`config.mk`:
```
export PLATFORM = asap7
export DESIGN_NAME = mem_access_ctrl
export DESIGN_NICKNAME = d
export VERILOG_FILES = /design/src/rtl/mem_access_ctrl.sv
export SDC_FILE = /design/constraint.sdc
export NUM_CORES = 1
export LEC_CHECK = 0
export BUFFER_PORTS_ARGS = -buffer_cell BUFx2_ASAP7_75t_R
export CAP_MARGIN = 20
export CORE_ASPECT_RATIO = 0.9
export CORE_MARGIN = 3
export CORE_UTILIZATION = 53
export CORNER = TC
export CTS_CLUSTER_SIZE = 40
export DETAILED_ROUTE_END_ITERATION = 7
export PLACE_DENSITY = 0.94
export SETUP_SLACK_MARGIN = 50.0
export SYNTH_ARGS = -nofsm -noshare
export SYNTH_HDL_FRONTEND = slang
export SYNTH_SLANG_ARGS = --single-unit
```
`constraint.sdc`:
```
# times in ps, capacitances in fF
create_clock -name clk -period 405 [get_ports clk]
set_clock_uncertainty 10 [all_clocks]
set_input_delay 40.5 -clock clk [delete_from_list [all_inputs] [get_ports clk]]
set_output_delay 40.5 -clock clk [all_outputs]
set_load 2 [all_outputs]
```
`src/rtl/mem_access_ctrl.sv`:
```
// MEM-stage data-memory sequencer: issues one load/store at a time on a req/ack port; min 2 stall cycles, +1 per ack-delay cycle.
// Back-pressure: stall_out freezes PC..EX/MEM while issuing/waiting; misaligned accesses flag an error without stalling.
module mem_access_ctrl #(
    parameter int TIMEOUT_CYCLES = 255
) (
    input  logic        clk,
    input  logic        rst,
    input  logic        MemRead_in,
    input  logic        MemWrite_in,
    input  logic [31:0] ALU_in,
    input  logic [31:0] store_data_in,
    input  logic [2:0]  funct3_in,
    output logic        stall_out,
    output logic [31:0] load_data_out,
    output logic        load_valid_out,
    output logic        misalign_err_out,
    output logic        bus_err_out,
    output logic        dm_req,
    output logic        dm_we,
    output logic [31:0] dm_addr,
    output logic [3:0]  dm_be,
    output logic [31:0] dm_wdata,
    input  logic        dm_ack,
    input  logic [31:0] dm_rdata
);

    localparam logic [1:0] ST_IDLE = 2'd0;
    localparam logic [1:0] ST_WAIT = 2'd1;
    localparam logic [1:0] ST_DONE = 2'd2;

    localparam logic       TMO_EN   = (TIMEOUT_CYCLES != 0);
    localparam logic [7:0] TMO_LAST = TMO_EN ? 8'(TIMEOUT_CYCLES - 1) : 8'd0;

    logic [1:0]  state_q, state_d;
    logic [31:0] addr_q, addr_d;
    logic        we_q, we_d;
    logic [3:0]  be_q, be_d;
    logic [31:0] wdata_q, wdata_d;
    logic [2:0]  f3_q, f3_d;
    logic [1:0]  off_q, off_d;
    logic [7:0]  tmo_q, tmo_d;
    logic        err_q, err_d;
    logic [31:0] ldata_q, ldata_d;

    logic        in_idle, in_wait, in_done;
    logic        access, sz_byte, sz_half, misaligned, start;
    logic [3:0]  be_new;
    logic [31:0] wdata_new;
    logic [7:0]  rd_byte;
    logic [15:0] rd_half;
    logic [31:0] rd_ext;

    assign in_idle = (state_q == ST_IDLE);
    assign in_wait = (state_q == ST_WAIT);
    assign in_done = (state_q == ST_DONE);

    // funct3[1:0] encodes size: 00 byte, 01 half, anything else behaves as a word.
    always_comb begin
        access     = MemRead_in | MemWrite_in;
        sz_byte    = (funct3_in[1:0] == 2'b00);
        sz_half    = (funct3_in[1:0] == 2'b01);
        misaligned = (sz_half & ALU_in[0]) |
                     (~sz_byte & ~sz_half & (ALU_in[1:0] != 2'b00));
        start      = in_idle & access & ~misaligned;
    end

    always_comb begin
        be_new    = 4'b1111;
        wdata_new = store_data_in;
        if (MemWrite_in) begin
            if (sz_byte) begin
                be_new    = 4'b0001 << ALU_in[1:0];
                wdata_new = {4{store_data_in[7:0]}};
            end else if (sz_half) begin
                be_new    = ALU_in[1] ? 4'b1100 : 4'b0011;
                wdata_new = {2{store_data_in[15:0]}};
            end
        end
    end

    always_comb begin
        rd_byte = dm_rdata[8*off_q +: 8];
        rd_half = off_q[1] ? dm_rdata[31:16] : dm_rdata[15:0];
        case (f3_q)
            3'b000:  rd_ext = {{24{rd_byte[7]}}, rd_byte};
            3'b001:  rd_ext = {{16{rd_half[15]}}, rd_half};
            3'b100:  rd_ext = {24'd0, rd_byte};
            3'b101:  rd_ext = {16'd0, rd_half};
            default: rd_ext = dm_rdata;
        endcase
    end

    always_comb begin
        state_d = state_q;
        addr_d  = addr_q;
        we_d    = we_q;
        be_d    = be_q;
        wdata_d = wdata_q;
        f3_d    = f3_q;
        off_d   = off_q;
        tmo_d   = tmo_q;
        err_d   = err_q;
        ldata_d = ldata_q;
        case (state_q)
            ST_IDLE: begin
                if (start) begin
                    state_d = ST_WAIT;
                    addr_d  = {ALU_in[31:2], 2'b00};
                    we_d    = MemWrite_in;
                    be_d    = be_new;
                    wdata_d = wdata_new;
                    f3_d    = funct3_in;
                    off_d   = ALU_in[1:0];
                    tmo_d   = 8'd0;
                    err_d   = 1'b0;
                end
            end
            ST_WAIT: begin
                // An ack on the final allowed cycle still wins over the timeout.
                if (dm_ack) begin
                    state_d = ST_DONE;
                    if (!we_q) ldata_d = rd_ext;
                end else if (TMO_EN && (tmo_q == TMO_LAST)) begin
                    state_d = ST_DONE;
                    err_d   = 1'b1;
                    if (!we_q) ldata_d = 32'd0;
                end else if (tmo_q != 8'hFF) begin
                    tmo_d = tmo_q + 8'd1;
                end
            end
            ST_DONE: begin
                state_d = ST_IDLE;
            end
            default: begin
                state_d = ST_IDLE;
            end
        endcase
    end

    always_ff @(posedge clk or negedge rst) begin
        if (!rst) begin
            state_q <= ST_IDLE;
            addr_q  <= 32'd0;
            we_q    <= 1'b0;
            be_q    <= 4'd0;
            wdata_q <= 32'd0;
            f3_q    <= 3'd0;
            off_q   <= 2'd0;
            tmo_q   <= 8'd0;
            err_q   <= 1'b0;
            ldata_q <= 32'd0;
        end else begin
            state_q <= state_d;
            addr_q  <= addr_d;
            we_q    <= we_d;
            be_q    <= be_d;
            wdata_q <= wdata_d;
            f3_q    <= f3_d;
            off_q   <= off_d;
            tmo_q   <= tmo_d;
            err_q   <= err_d;
            ldata_q <= ldata_d;
        end
    end

    // Input-driven outputs are gated by reset so an in-flight access vanishes the moment reset hits.
    assign stall_out        = rst & (start | in_wait);
    assign misalign_err_out = rst & in_idle & access & misaligned;
    assign dm_req           = in_wait;
    assign dm_we            = in_wait & we_q;
    assign dm_addr          = addr_q;
    assign dm_be            = be_q;
    assign dm_wdata         = wdata_q;
    assign load_valid_out   = in_done & ~we_q;
    assign bus_err_out      = in_done & err_q;
    assign load_data_out    = ldata_q;

endmodule

```
# == Word-level counts from Yosys, hierarchy flattened ==
# Index checks and enable logic that the tools add are counted.
# totals
mem_bits_ro,0
latchBits,0
out_inout_bits,106
wordCells,83
ramBits,0
register_bits,115
n_memories,0
inputBits,104
# classes
mul,0
n_reduce_logical,11
shifts,2
n_bitwise,19
mux,26
n_eq_ne,14
order_cmp,0
n_addsub,1
div,0
# ops
cell,n
2-to-1 mux 32 bit,7
one-hot mux 32 bit (4 select lines),1
2-to-1 mux 8 bit,4
variable part select 32 x 6 -> 8 bit,1
2-to-1 mux 16 bit,1
2-to-1 mux 4 bit,4
one-hot mux 8 bit (2 select lines),1
bitwise AND 1 bit,12
adder 8 x 1 -> 8 bit (second input constant),1
== test 8 bit (second input constant),1
inequality test 8 bit (second input constant),1
== test 3 bit (second input constant),2
2-to-1 mux 2 bit,3
inequality test 2 x 1 -> 1 bit (second input constant),3
nonzero test 2 bit,3
AND reduction 5 bit,1
== test 2 x 1 -> 1 bit (second input constant),2
logical NOT 2 bit,2
inequality test 2 bit (second input constant),2
NOT 1 bit,4
one-hot mux 2 bit (2 select lines),1
AND reduction 2 bit,2
AND reduction 4 bit,1
<< shifter 1 x 2 -> 4 bit (first input constant),1
8 further kinds,12

# == Longest topological paths before layout ==
# Gate-level depths: netlist (run 1).
# logic_depth
depth_word,9
ltp_mapped,7
mapped_depth_nobuf,5

# == Least setup slack after synthesis (run 1) ==
# Ideal clock, no wire load.
# synth_path
path_type,register -> output
from,register state_q[0]
to,output port stall_out
stages_incl_launch_ff,7
path_slack_ps,97.0
path_buffers,3
t_required_ps,354.5
t_arrival_ps,257.5
path_cell_list,DFFASRHQNx1 -> OA211x2 -> BUFx2 -> AND2x2 -> BUFx2 -> BUFx2 -> OA21x2
# synth_between
elab_chain_len,5
elab_cells_between_ends,6
cone_classes,1 x eq/ne; 4 x bitwise; 1 x reduce/logical
# synth_rtl
element,line_no,text
"start, declared",34,"logic [1:0] state_q, state_d;"
"start signal, assigned",153,state_q <= state_d;
logical NOT 2 bit,53,assign in_idle = (state_q == ST_IDLE);
bitwise AND 1 bit (2 in a row),64,start = in_idle & access & ~misaligned;
bitwise OR 1 bit (*),167,assign stall_out = rst & (start | in_wait);
bitwise AND 1 bit (*),167,
"end, declared",13,"output logic stall_out,"
# Every way passes the cells marked *; elsewhere a longest branch is shown, timed or not.

# == Final worst setup path (run 1) ==
# layout_path
from,register state_q[0]
to,"register wdata_q[26], in the netlist dm_wdata[26]"
# layout_between
elab_chain_len,4
# layout_rtl
element,line_no,text
logical NOT 2 bit (*),"53, 104",
bitwise AND 1 bit (2 in a row),64,
AND reduction 2 bit (no line) (*),--,
"end signal, assigned",157,wdata_q <= wdata_d;
"end, declared",38,"logic [31:0] wdata_q, wdata_d;"
# Marks and branches as above.
# A chain may end at the register's enable or synchronous reset.

==> impl_results.md, run 1 <==
* Status: completed
* Vias in the first global route at about 7700
* Ys async rst share at 100%
* I/O Buffers at 207
* Critical Path Sink Type: flip-flop
* Post-DP Area at 111 um^2
* Static Leak at 88.5 nW
* Wirelength, routed at 2.95 mm
* Main combinational cell family by area after synthesis: compound AO/OA/AOI/OAI gates
* Chip Width at slightly below 20 um
* First-pass GRT wire length at around 4.4 mm
* Adder-Cell Fraction of Synth Area at 0%
* WP data arrival at around 400 ps
* Worst Setup Start Kind: flip-flop
* Post-synth top flop: DFFASRHQNx1
* Final setup fails at 0
* Min-delay worst type: in -> async
* Relative slew slack at 40.5%
* Final Net Count at between 1000 and 1500
* Final critical-path required period at roughly 350 ps
* Initial drt markers at roughly 260
* Clk Latency, worst-skew pair at 83 ps
* Highest Clock Rate at around 2900 MHz
* CP peak stage delay at ~70 ps
* Commonest cells after routing, fill and taps aside: 330 x BUFx2, 128 x INVx1, 115 x DFFASRHQNx1, 115 x TIEHIx1, 65 x AO21x1
* Max Root-Sink Buffers at 2
* CTS tree: done
* Antenna cells at 0
* Synthesized area per cell at between 0.1 and 0.15 um^2
* Synth area leader: DFFASRHQNx1
* WL/cell at 2.47 um
* Final Hold Vio Count at 0
* Final Non-Filler Cells at about 1200
* # placed instances at 1038
* Max Cap Viol at 0
* Top-area cell type share of the netlist area at about half
* Cell Rows at 45
* Worst EP required at around 460 ps
* DRC viols at 0
* Synth Cell Area at just over 90 um^2
* Die Area at roughly 360 um^2
* Compound-cell area share of the yosys netlist at about 24%
* Final core occ at 75.4%
* I/O Pins at 210
* Commonest non-fill, non-tap cell in the layout: BUFx2
* Number of synthesis warnings at 1
* P&R area growth vs syn at 38.4%
* Fill cells at 700
* Worst-path maximum fanout at 55
* Worst-path cell chain: OA211x2 -> BUFx3 -> NAND2x1 -> BUFx5 -> AO221x1 -> BUFx2
* Power, Total at between 1.5 and 2 mW
* Setup TNS at 0 ps
* Pre-CTS setup slack at 77.4 ps
* Vias at a little over 8000
* #FFs+latches synth at around 120
* Least-Margin Pin Slew at approximately 190 ps
* Clk slew on worst S/H paths at 14 ps
* Final Max Slew Viols at 0
* H-tree levels at 4
* Core Region at 167 um^2
* Cts bufs inserted at 17
* RSZ-0062 raised after global routing: yes
* Post-Synthesis Cells at approximately 660
* Critical path's slowest cell: DFFASRHQNx1
* Peak supply drop at 4.50 mV
* Top area cells in the synthesized netlist: DFFASRHQNx1 48%, AO21x1 6.3%, INVx1 6.2%
* Simple-Gate Fraction of Synth Area at between 10% and 20%
* DRT Pass-1 Iters at 4
* Sequential share of the synthesized area at around 48%
* Gpl congestion at roughly 0.59
* Clock sinks at between 100 and 150
* Post-synthesis xor/xnor area fraction at 1.06%
* Die Y-Extent at roughly 18 um
* Total GRT Usage at about a tenth
* Clk Tree Root Cell: BUFx4
* Largest net degree at the start of global routing at 75
* Number of unique standard cell types used by synthesis at 30
* Hold_ws at roughly 2.9 ps
* DP Wirelength at 2.08 mm
* Worst setup path class: reg -> reg
* Final Cycle Share at a little under nine tenths
* Initial Utilization at 54.5%
* Final ANT Viol Nets at 0
* Grt ovf at 0
* Final Cell Area at 126 um^2
* P per Cell Area at between 10000 and 15000 nW/um^2
* Vias per cell at approximately 7
* Final WS setup at just under 60 ps
* Share of cells above drive strength 1 at 44.0%
==> kinds of logic (layout without fill, tap and decap cells) <==
logic type | after synthesis | after routing
AO/OA/AOI/OAI | 197 | 197
buffers and inverters | 175 | 500
AND/OR/NAND/NOR | 169 | 170
flip-flops | 115 | 115
XOR/XNOR | 6 | 6
other | 2 | 117
==> registers in the layout, indices dropped and copies added, names as in the netlist <==
name	flops
f3_q	3
err_q	1
dm_addr	30
we_q	1
dm_be	4
dm_wdata	32
load_data_out	32
off_q	2
state_q	2
tmo_q	8
==> layer usage <==
layer	wire [um]	part of all wire [%]	vias to the layer above	global-route usage [%]
M1	-	-	2949	-
M2	797	27	4331	17.8
M3	1340	46	887	17.9
M4	634	21	134	7.76
M5	176	6.0	0	3.49
M6	0	0	0	0
M7	0	0	-	0
==> synth_stat cells, types with 2 or more instances <==
cell type and count:
DFFASRHQNx1 115, BUFx3 2, OR5x1 4, OR4x1 4
XOR2x2 6, OA211x2 18, AOI21x1 42, OAI21x1 10
AO21x1 65, AND3x1 52, AND4x1 3, NOR2x1 5
OA21x2 17, INVx1 128, NAND2x1 24, AO22x1 4
AO32x1 10, AND2x2 41, BUFx2 44, AOI211x1 2
OR2x2 8, AO221x1 7, OR3x1 27, AO22x2 20
==> power breakdown <==
group          switching [mW]  total (mW)  internal (mW)  leakage [nW]
clock network           0.140       0.386          0.246          7.55
registers              0.0708       0.575          0.504          19.4
logic                   0.450       0.828          0.378          61.5
==> what timing repair did <==
action / 4_1_cts / 5_1_grt
setup endpoints to repair: 2 / 5
hold buffers: 118 / 5
gates resized for setup: 3 / 6
gates cloned: 0 / 1
hold endpoints to repair: 121 / 5
pin swaps: 1 / 1
setup buffers: 1 / 1
==> worst paths after layout <==
kind                                    from                end  slack (ps)  cells after the start
hold reg to reg                 dm_wdata[12]       dm_wdata[12]          48                      1
setup / recovery                  state_q[0]       dm_wdata[26]          58                      6
min in group clk           store_data_in[23]       dm_wdata[23]           4                      5
hold / removal                           rst  load_data_out[20]           3                      3
max in group asynchronous                rst           tmo_q[0]         315                      3
setup reg to reg                  state_q[0]       dm_wdata[26]          58                      6
==> cell type report <==
cell class | count | area [um^2] | share of cell area [%]
sequential | 115 | 43.6 | 34.7
inverter | 128 | 5.60 | 4.46
tie | 117 | 5.12 | 4.07
clock inverter | 6 | 0.467 | 0.371
clock buffer | 25 | 4.78 | 3.81
multi-input combinational | 373 | 38.2 | 30.4
timing repair buffer | 341 | 25.2 | 20.1
tap | 90 | 2.62 | 2.09
==> worst max-delay path: cells and delay by family (launching register included) <==
family                 cells  cell delay, ps
AOI/OAI and AO/OA          2             103
DFF                        1              71
and+or+nand+nor            1              21
buffers and inverters      3             104
Note: power is estimated with default switching activity, not from simulation.
==> run 2: changes to the inputs <==
--- a/config.mk
+++ b/config.mk
@@ -13,7 +13,8 @@
 export CORNER = TC
 export CTS_CLUSTER_SIZE = 40
 export DETAILED_ROUTE_END_ITERATION = 7
-export PLACE_DENSITY = 0.94
+export PLACE_DENSITY = 0.9
+export REMOVE_ABC_BUFFERS = 1
 export SETUP_SLACK_MARGIN = 50.0
 export SYNTH_ARGS = -nofsm -noshare
 export SYNTH_HDL_FRONTEND = slang
==> run 2 against run 1 <==
Effect of this change: sequential share of layout area fell by 0.28 points; flip-flop and latch count stayed put; critical path depth is 2 lower; combinational power grew 0.7%; first-iteration DRC count grew 3.8%; critical path type is now reg -> out; critical endpoint is now misalign_err_out; largest cell class unchanged; highest routed layer unchanged.
==> impl_results.md, run 2 (synthesized netlist as in run 1, its figures left out) <==
* Status: completed (unchanged)
* R2r setup slk at 59 ps (was 58 ps)
* Final WS setup at 50.0 ps (was 57.7 ps)
* Least-Margin Pin Slew at 166 ps (was 190 ps)
* Total GRT Usage at 9.27% (was 9.50%)
* Final ANT Viol Nets at 0 (unchanged)
* Relative slew slack at 48.1% (was 40.5%)
* Critical Path Sink Type: output port (was flip-flop)
* Worst Setup Start Kind: flip-flop (unchanged)
* Largest net degree at the start of global routing at 53 (was 75)
* Chip Width at 19.8 um (unchanged)
* Worst EP required at 355 ps (was 459 ps)
* Worst setup path class: reg -> out (was reg -> reg)
* DP Wirelength at 2.00 mm (was 2.08 mm)
* Final Net Count at 1207 (was 1197)
* Die Y-Extent at 18.4 um (unchanged)
* Worst Setup SP: state_q[1] (was state_q[0])
* Clock sinks at 115 (unchanged)
* Max Cap Viol at 0 (unchanged)
* R2r startpoint: tmo_q[1] (was state_q[0])
* Antenna cells at 0 (unchanged)
* Vias per cell at 6.74 (was 6.95)
* Share of cells above drive strength 1 at 44.5% (was 44.0%)
* Net Switching at 662 uW (was 661 uW)
* Final Hold Vio Count at 0 (unchanged)
* Worst-path cell chain: OA211x2 -> BUFx10 -> AND3x1 -> BUFx2 (was OA211x2 -> BUFx3 -> NAND2x1 -> BUFx5 -> AO221x1 -> BUFx2)
* R2r endpoint: load_data_out[8] (was dm_wdata[26])
* Initial Utilization at 54.5% (unchanged)
* Min-delay worst type: in -> async (unchanged)
* Cts bufs inserted at 17 (unchanged)
* Initial drt markers at 274 (was 264)
* Clk pwr share at 22.6% (was 21.6%)
* Cell Rows at 45 (unchanged)
* Final setup fails at 0 (unchanged)
* Peak supply drop at 4.33 mV (was 4.50 mV)
* RSZ-0062 raised after global routing: no (was yes)
* Post-DP Area at 111 um^2 (about the same)
* Final Cycle Share at 87.7% (was 85.8%)
* Gpl congestion at 0.565 (was 0.591)
* P&R area growth vs syn at 39.5% (was 38.4%)
* CTS tree: done (unchanged)
* Critical path's slowest cell: DFFASRHQNx1 (unchanged)
* CP peak stage delay at 62 ps (was 71 ps)
* Grt ovf at 0 (unchanged)
* Wirelength, routed at 2.87 mm (was 2.95 mm)
* DRT Pass-1 Iters at 4 (unchanged)
* Sw Ratio at 36.4% (was 36.9%)
* Commonest cells after routing, fill and taps aside: 338 x BUFx2, 128 x INVx1, 115 x DFFASRHQNx1, 115 x TIEHIx1, 65 x AO21x1 (was 330 x BUFx2, 128 x INVx1, 115 x DFFASRHQNx1, 115 x TIEHIx1, 65 x AO21x1)
* DRC viols at 0 (unchanged)
* Sequential power share at 31.5% (was 32.1%)
* H-tree levels at 4 (unchanged)
* Clk slew on worst S/H paths at 14 ps (about the same)
* Setup TNS at 0 ps (unchanged)
* Static Leak at 89.9 nW (was 88.5 nW)
* Final Max Slew Viols at 0 (unchanged)
* Core Region at 167 um^2 (unchanged)
* R2R cell count at 6 (unchanged)
* Comb power frac at 45.9% (was 46.3%)
* Clk Tree Root Cell: BUFx4 (unchanged)
* First-pass GRT wire length at 4.21 mm (was 4.35 mm)
* Worst-path maximum fanout at 43 (was 55)
* P per Cell Area at 14400 nW/um^2 (was 14200 nW/um^2)
* Pre-CTS setup slack at 78.9 ps (was 77.4 ps)
* Final critical-path required period at 355 ps (was 347 ps)
* Clk Latency, worst-skew pair at 84 ps (was 83 ps)
* WL/cell at 2.38 um (was 2.47 um)
* Vias in the first global route at 7620 (was 7656)
* I/O Pins at 210 (unchanged)
* Die Area at 364 um^2 (unchanged)
* Vias at 8118 (was 8301)
* P_int at 1.16 mW (was 1.13 mW)
* Final Cell Area at 127 um^2 (was 126 um^2)
* Max Root-Sink Buffers at 2 (unchanged)
* Commonest non-fill, non-tap cell in the layout: BUFx2 (unchanged)
* WP data arrival at 305 ps (was 402 ps)
* Highest Clock Rate at 2820 MHz (was 2880 MHz)
* Crit path to: misalign_err_out (was dm_wdata[26])
* I/O Buffers at 207 (unchanged)
==> run 2: metal layers <==
layer  up-vias  GRT usage, %  wire, um
M5           0          3.83       182
M2        4186          17.0       790
M6           0             0         0
M3         826          17.8      1330
M7           -             0         0
M1        2968             -         -
M4         138          7.04       565
==> run 2: cell type report <==
type	instances	area, um^2
Clock inverter	4	0.335
Fill cell	730	40.0
Tie cell	117	5.12
Inverter	128	5.60
Sequential cell	115	43.6
Multi-Input combinational cell	372	38.0
Clock buffer	27	5.22
Tap cell	90	2.62
Timing Repair Buffer	352	26.1
==> run 2: stage by stage <==
stage               hold slack, ps  power (mW)  instances  util (%)
detailed placement            46.7        1.37       1041      66.7
CTS                          0.161        1.81       1195      75.5
global route                 0.807        1.88       1205      76.0
finish                        3.80        1.82       1205      76.0
global placement              46.8        1.36       1041      66.7
floorplan                     9.34        1.10        732         -
==> run 2: power groups by stage <==
stage	clock network (mW)	registers [mW]	logic, mW
after floorplan	0	0.578	0.527
after global placement	0	0.575	0.782
after detailed placement	0	0.579	0.791
after CTS	0.411	0.573	0.828
after global routing	0.424	0.580	0.875
final	0.411	0.573	0.834
==> run 2: worst max-delay path: cells and delay by family (launching register included) <==
kind,cells,cell delay [ps]
buffers and inverters,2,55
flip-flops,1,62
AND/OR/NAND/NOR,1,33
AO/OA/AOI/OAI,1,51
==> run 2: worst min path at each step <==
stage	startpoint	endpoint	slack, ps
finish	rst	load_data_out[9]	4
global route	store_data_in[3]	dm_wdata[3]	0.8
CTS	store_data_in[1]	dm_wdata[1]	0.2
detailed placement	dm_be[1]	dm_be[1]	47
global placement	dm_be[0]	dm_be[0]	47
floorplan	rst	dm_addr[10]	9
==> run 2: timing repair <==
| item | in CTS | in global routing |
|---|---|---|
| endpoints found under the hold margin | 114 | 9 |
| gates cloned | 0 | 0 |
| pin swaps | 0 | 2 |
| resized for setup | 5 | 1 |
| setup buffers | 1 | 1 |
| hold buffers | 122 | 9 |
| setup endpoints to repair | 2 | 3 |
==> run 3: changes to the inputs <==
--- a/config.mk
+++ b/config.mk
@@ -7,9 +7,10 @@
 export LEC_CHECK = 0
 export BUFFER_PORTS_ARGS = -buffer_cell BUFx2_ASAP7_75t_R
 export CAP_MARGIN = 20
+export CELL_PAD_IN_SITES_DETAIL_PLACEMENT = 1
+export CELL_PAD_IN_SITES_GLOBAL_PLACEMENT = 1
 export CORE_ASPECT_RATIO = 0.9
-export CORE_MARGIN = 3
-export CORE_UTILIZATION = 53
+export CORE_UTILIZATION = 41
 export CORNER = TC
 export CTS_CLUSTER_SIZE = 40
 export DETAILED_ROUTE_END_ITERATION = 7
==> run 3 against run 2 <==
Effect of this change: worst hold slack improved by 0.29 ps; first-iteration DRC count decreased by 9.9%; register-to-register slack got worse by 2 ps; utilization decreased by 17 points; flip-flop and latch count unchanged; wire length decreased by 0.87%; global-route usage increased by 2.5 points; non-clock buffer count decreased by 4; largest power group unchanged.
==> impl_results.md, run 3 (synthesized netlist as in run 1, its figures left out) <==
* Status: completed (unchanged)
* Final Max Slew Viols at 0 (unchanged)
* Wirelength, routed at 2.85 mm (was 2.87 mm)
* Static Leak at 88.4 nW (was 89.9 nW)
* Clk slew on worst S/H paths at 15 ps (was 14 ps)
* Highest Clock Rate at 2870 MHz (was 2820 MHz)
* Clock sinks at 115 (unchanged)
* Reg area at 43.6 um^2 (unchanged)
* Critical path's slowest cell: AO21x1 (was DFFASRHQNx1)
* I/O Pins at 210 (unchanged)
* Worst EP required at 355 ps (about the same)
* Final Cycle Share at 86.1% (was 87.7%)
* Cell Rows at 51 (was 45)
* H-tree levels at 4 (unchanged)
* Least-Margin Pin Slew at 201 ps (was 166 ps)
* DRT Pass-1 Iters at 6 (was 4)
* Setup TNS at 0 ps (unchanged)
* Min-delay worst type: in -> reg (was in -> async)
* Core Region at 215 um^2 (was 167 um^2)
* Power, Total at 1.78 mW (was 1.82 mW)
* Clk Tree Root Cell: BUFx4 (unchanged)
* Final critical-path required period at 349 ps (was 355 ps)
* DRC viols at 0 (unchanged)
* Final Cell Area at 126 um^2 (was 127 um^2)
* Worst-path cell chain: BUFx2 -> BUFx2 -> INVx1 -> AO21x1 -> BUFx4f -> INVx1 -> AND3x1 -> BUFx2 (was OA211x2 -> BUFx10 -> AND3x1 -> BUFx2)
* Worst Setup Start Kind: input pin (was flip-flop)
* Final ANT Viol Nets at 0 (unchanged)
* CP dominant cell by count: BUFx2
* Post-DP Area at 111 um^2 (about the same)
* Pre-CTS setup slack at 78.8 ps (was 78.9 ps)
* Largest net degree at the start of global routing at 85 (was 53)
* WL/cell at 2.35 um (was 2.38 um)
* Clk Latency, worst-skew pair at 82 ps (was 84 ps)
* Commonest cells after routing, fill and taps aside: 333 x BUFx2, 128 x INVx1, 115 x DFFASRHQNx1, 115 x TIEHIx1, 65 x AO21x1 (was 338 x BUFx2, 128 x INVx1, 115 x DFFASRHQNx1, 115 x TIEHIx1, 65 x AO21x1)
* Antenna cells at 0 (unchanged)
* I/O Buffers at 207 (unchanged)
* Vias per cell at 6.74 (about the same)
* First-pass GRT wire length at 4.29 mm (was 4.21 mm)
* Worst Setup SP: funct3_in[1] (was state_q[1])
* CP peak stage delay at 54 ps (was 62 ps)
* CTS tree: done (unchanged)
* Initial Utilization at 42.2% (was 54.5%)
* Share of cells above drive strength 1 at 44.3% (was 44.5%)
* HP Start: dm_rdata[28]
* Commonest non-fill, non-tap cell in the layout: BUFx2 (unchanged)
* Final WS setup at 56.3 ps (was 50.0 ps)
* M2 Wirelength at 950 um (was 790 um)
* Die Y-Extent at 16.1 um (was 18.4 um)
* Final core occ at 58.6% (was 76.0%)
* Critical Path Sink Type: output port (unchanged)
* R2r startpoint: tmo_q[1] (unchanged)
* Max Root-Sink Buffers at 2 (unchanged)
* Vias in the first global route at 7888 (was 7620)
* RSZ-0062 raised after global routing: yes (was no)
* Chip Width at 17.7 um (was 19.8 um)
* Gpl congestion at 0.560 (was 0.565)
* P&R area growth vs syn at 38.9% (was 39.5%)
* Initial drt markers at 247 (was 274)
* DP Wirelength at 1.75 mm (was 2.00 mm)
* Final Hold Vio Count at 0 (unchanged)
* Peak supply drop at 4.35 mV (was 4.33 mV)
* Die Area at 285 um^2 (was 364 um^2)
* Grt ovf at 0 (unchanged)
* DR WL M3 at 1.45 mm (was 1.33 mm)
* M4 WL post-DR at 327 um (was 565 um)
* Cts bufs inserted at 17 (unchanged)
* Total GRT Usage at 11.8% (was 9.27%)
* Final setup fails at 0 (unchanged)
* Footprint of the multi-input gates at 38.0 um^2 (unchanged)
* Worst setup path class: in -> out (was reg -> out)
* Vias at 8177 (was 8118)
* Max Cap Viol at 0 (unchanged)
* Relative slew slack at 37.1% (was 48.1%)
* P per Cell Area at 14100 nW/um^2 (was 14400 nW/um^2)
* WP data arrival at 298 ps (was 305 ps)
* Worst-path maximum fanout at 35 (was 43)
* Fill cells at 1640 (was 730)
* Final Net Count at 1203 (was 1207)
==> run 3: cell types whose count changed in the layout (fill, tap and decap cells not counted), moves of 2 or more <==
cell | before | now
BUFx3 | 12 | 14
BUFx10 | 24 | 17
BUFx2 | 338 | 333
INVx4 | 1 | 5
==> run 3: power by group <==
group	leakage [nW]	internal (mW)	switching (mW)
combinational	61.9	0.385	0.450
sequential	19.4	0.504	0.0717
clock	7.03	0.216	0.157
==> run 3: path summary, 6_finish.rpt <==
| check | end | slack [ps] | depth (start not counted) |
|---|---|---|---|
| min | load_data_out[12] | 4 | 4 |
| min reg2reg | dm_be[1] | 49 | 1 |
| max in group asynchronous | dm_wdata[0] | 306 | 4 |
| max reg2reg | load_data_out[14] | 57 | 6 |
| max | misalign_err_out | 56 | 8 |
| min in group asynchronous | load_data_out[14] | 10 | 4 |
==> run 3: layout make-up <==
type | count | area share [%]
flip-flops and latches | 115 | 34.6
multi-input cells | 372 | 30.2
clock inverters | 10 | 0.717
clock buffers | 22 | 3.23
inverters | 128 | 4.44
repair buffers | 348 | 20.4
well taps | 102 | 2.36
tie cells | 117 | 4.06
==> run 3: through the flow <==
step           std cells  hold slack (ps)
6_report            1214             4.09
5_1_grt             1214            0.423
4_1_cts             1204            0.128
3_5_place_dp        1053             47.3
3_3_place_gp        1053             46.8
2_1_floorplan        732             9.34
==> run 3: worst max-delay path: cells and delay by family <==
family                 cells  cell delay [ps]
AOI/OAI and AO/OA          1               54
buffers and inverters      6              165
and+or+nand+nor            1               22
==> run 3: repair_timing <==
action,CTS,global route
endpoints found under the hold margin,110,8
hold buffers,119,6
gates resized for setup,3,4
pin swaps,0,2
endpoints found under the setup margin,2,3
setup buffers,0,4
==> run 3: routing by layer <==
| layer | GRT usage [%] | vias up | share of wire (%) |
|---|---|---|---|
| M1 | - | 2961 | - |
| M2 | 24.8 | 4467 | 33 |
| M3 | 24.9 | 630 | 51 |
| M4 | 4.37 | 119 | 11 |
| M5 | 3.59 | 0 | 4.1 |
| M6 | 0 | 0 | 0 |
| M7 | 0 | - | 0 |
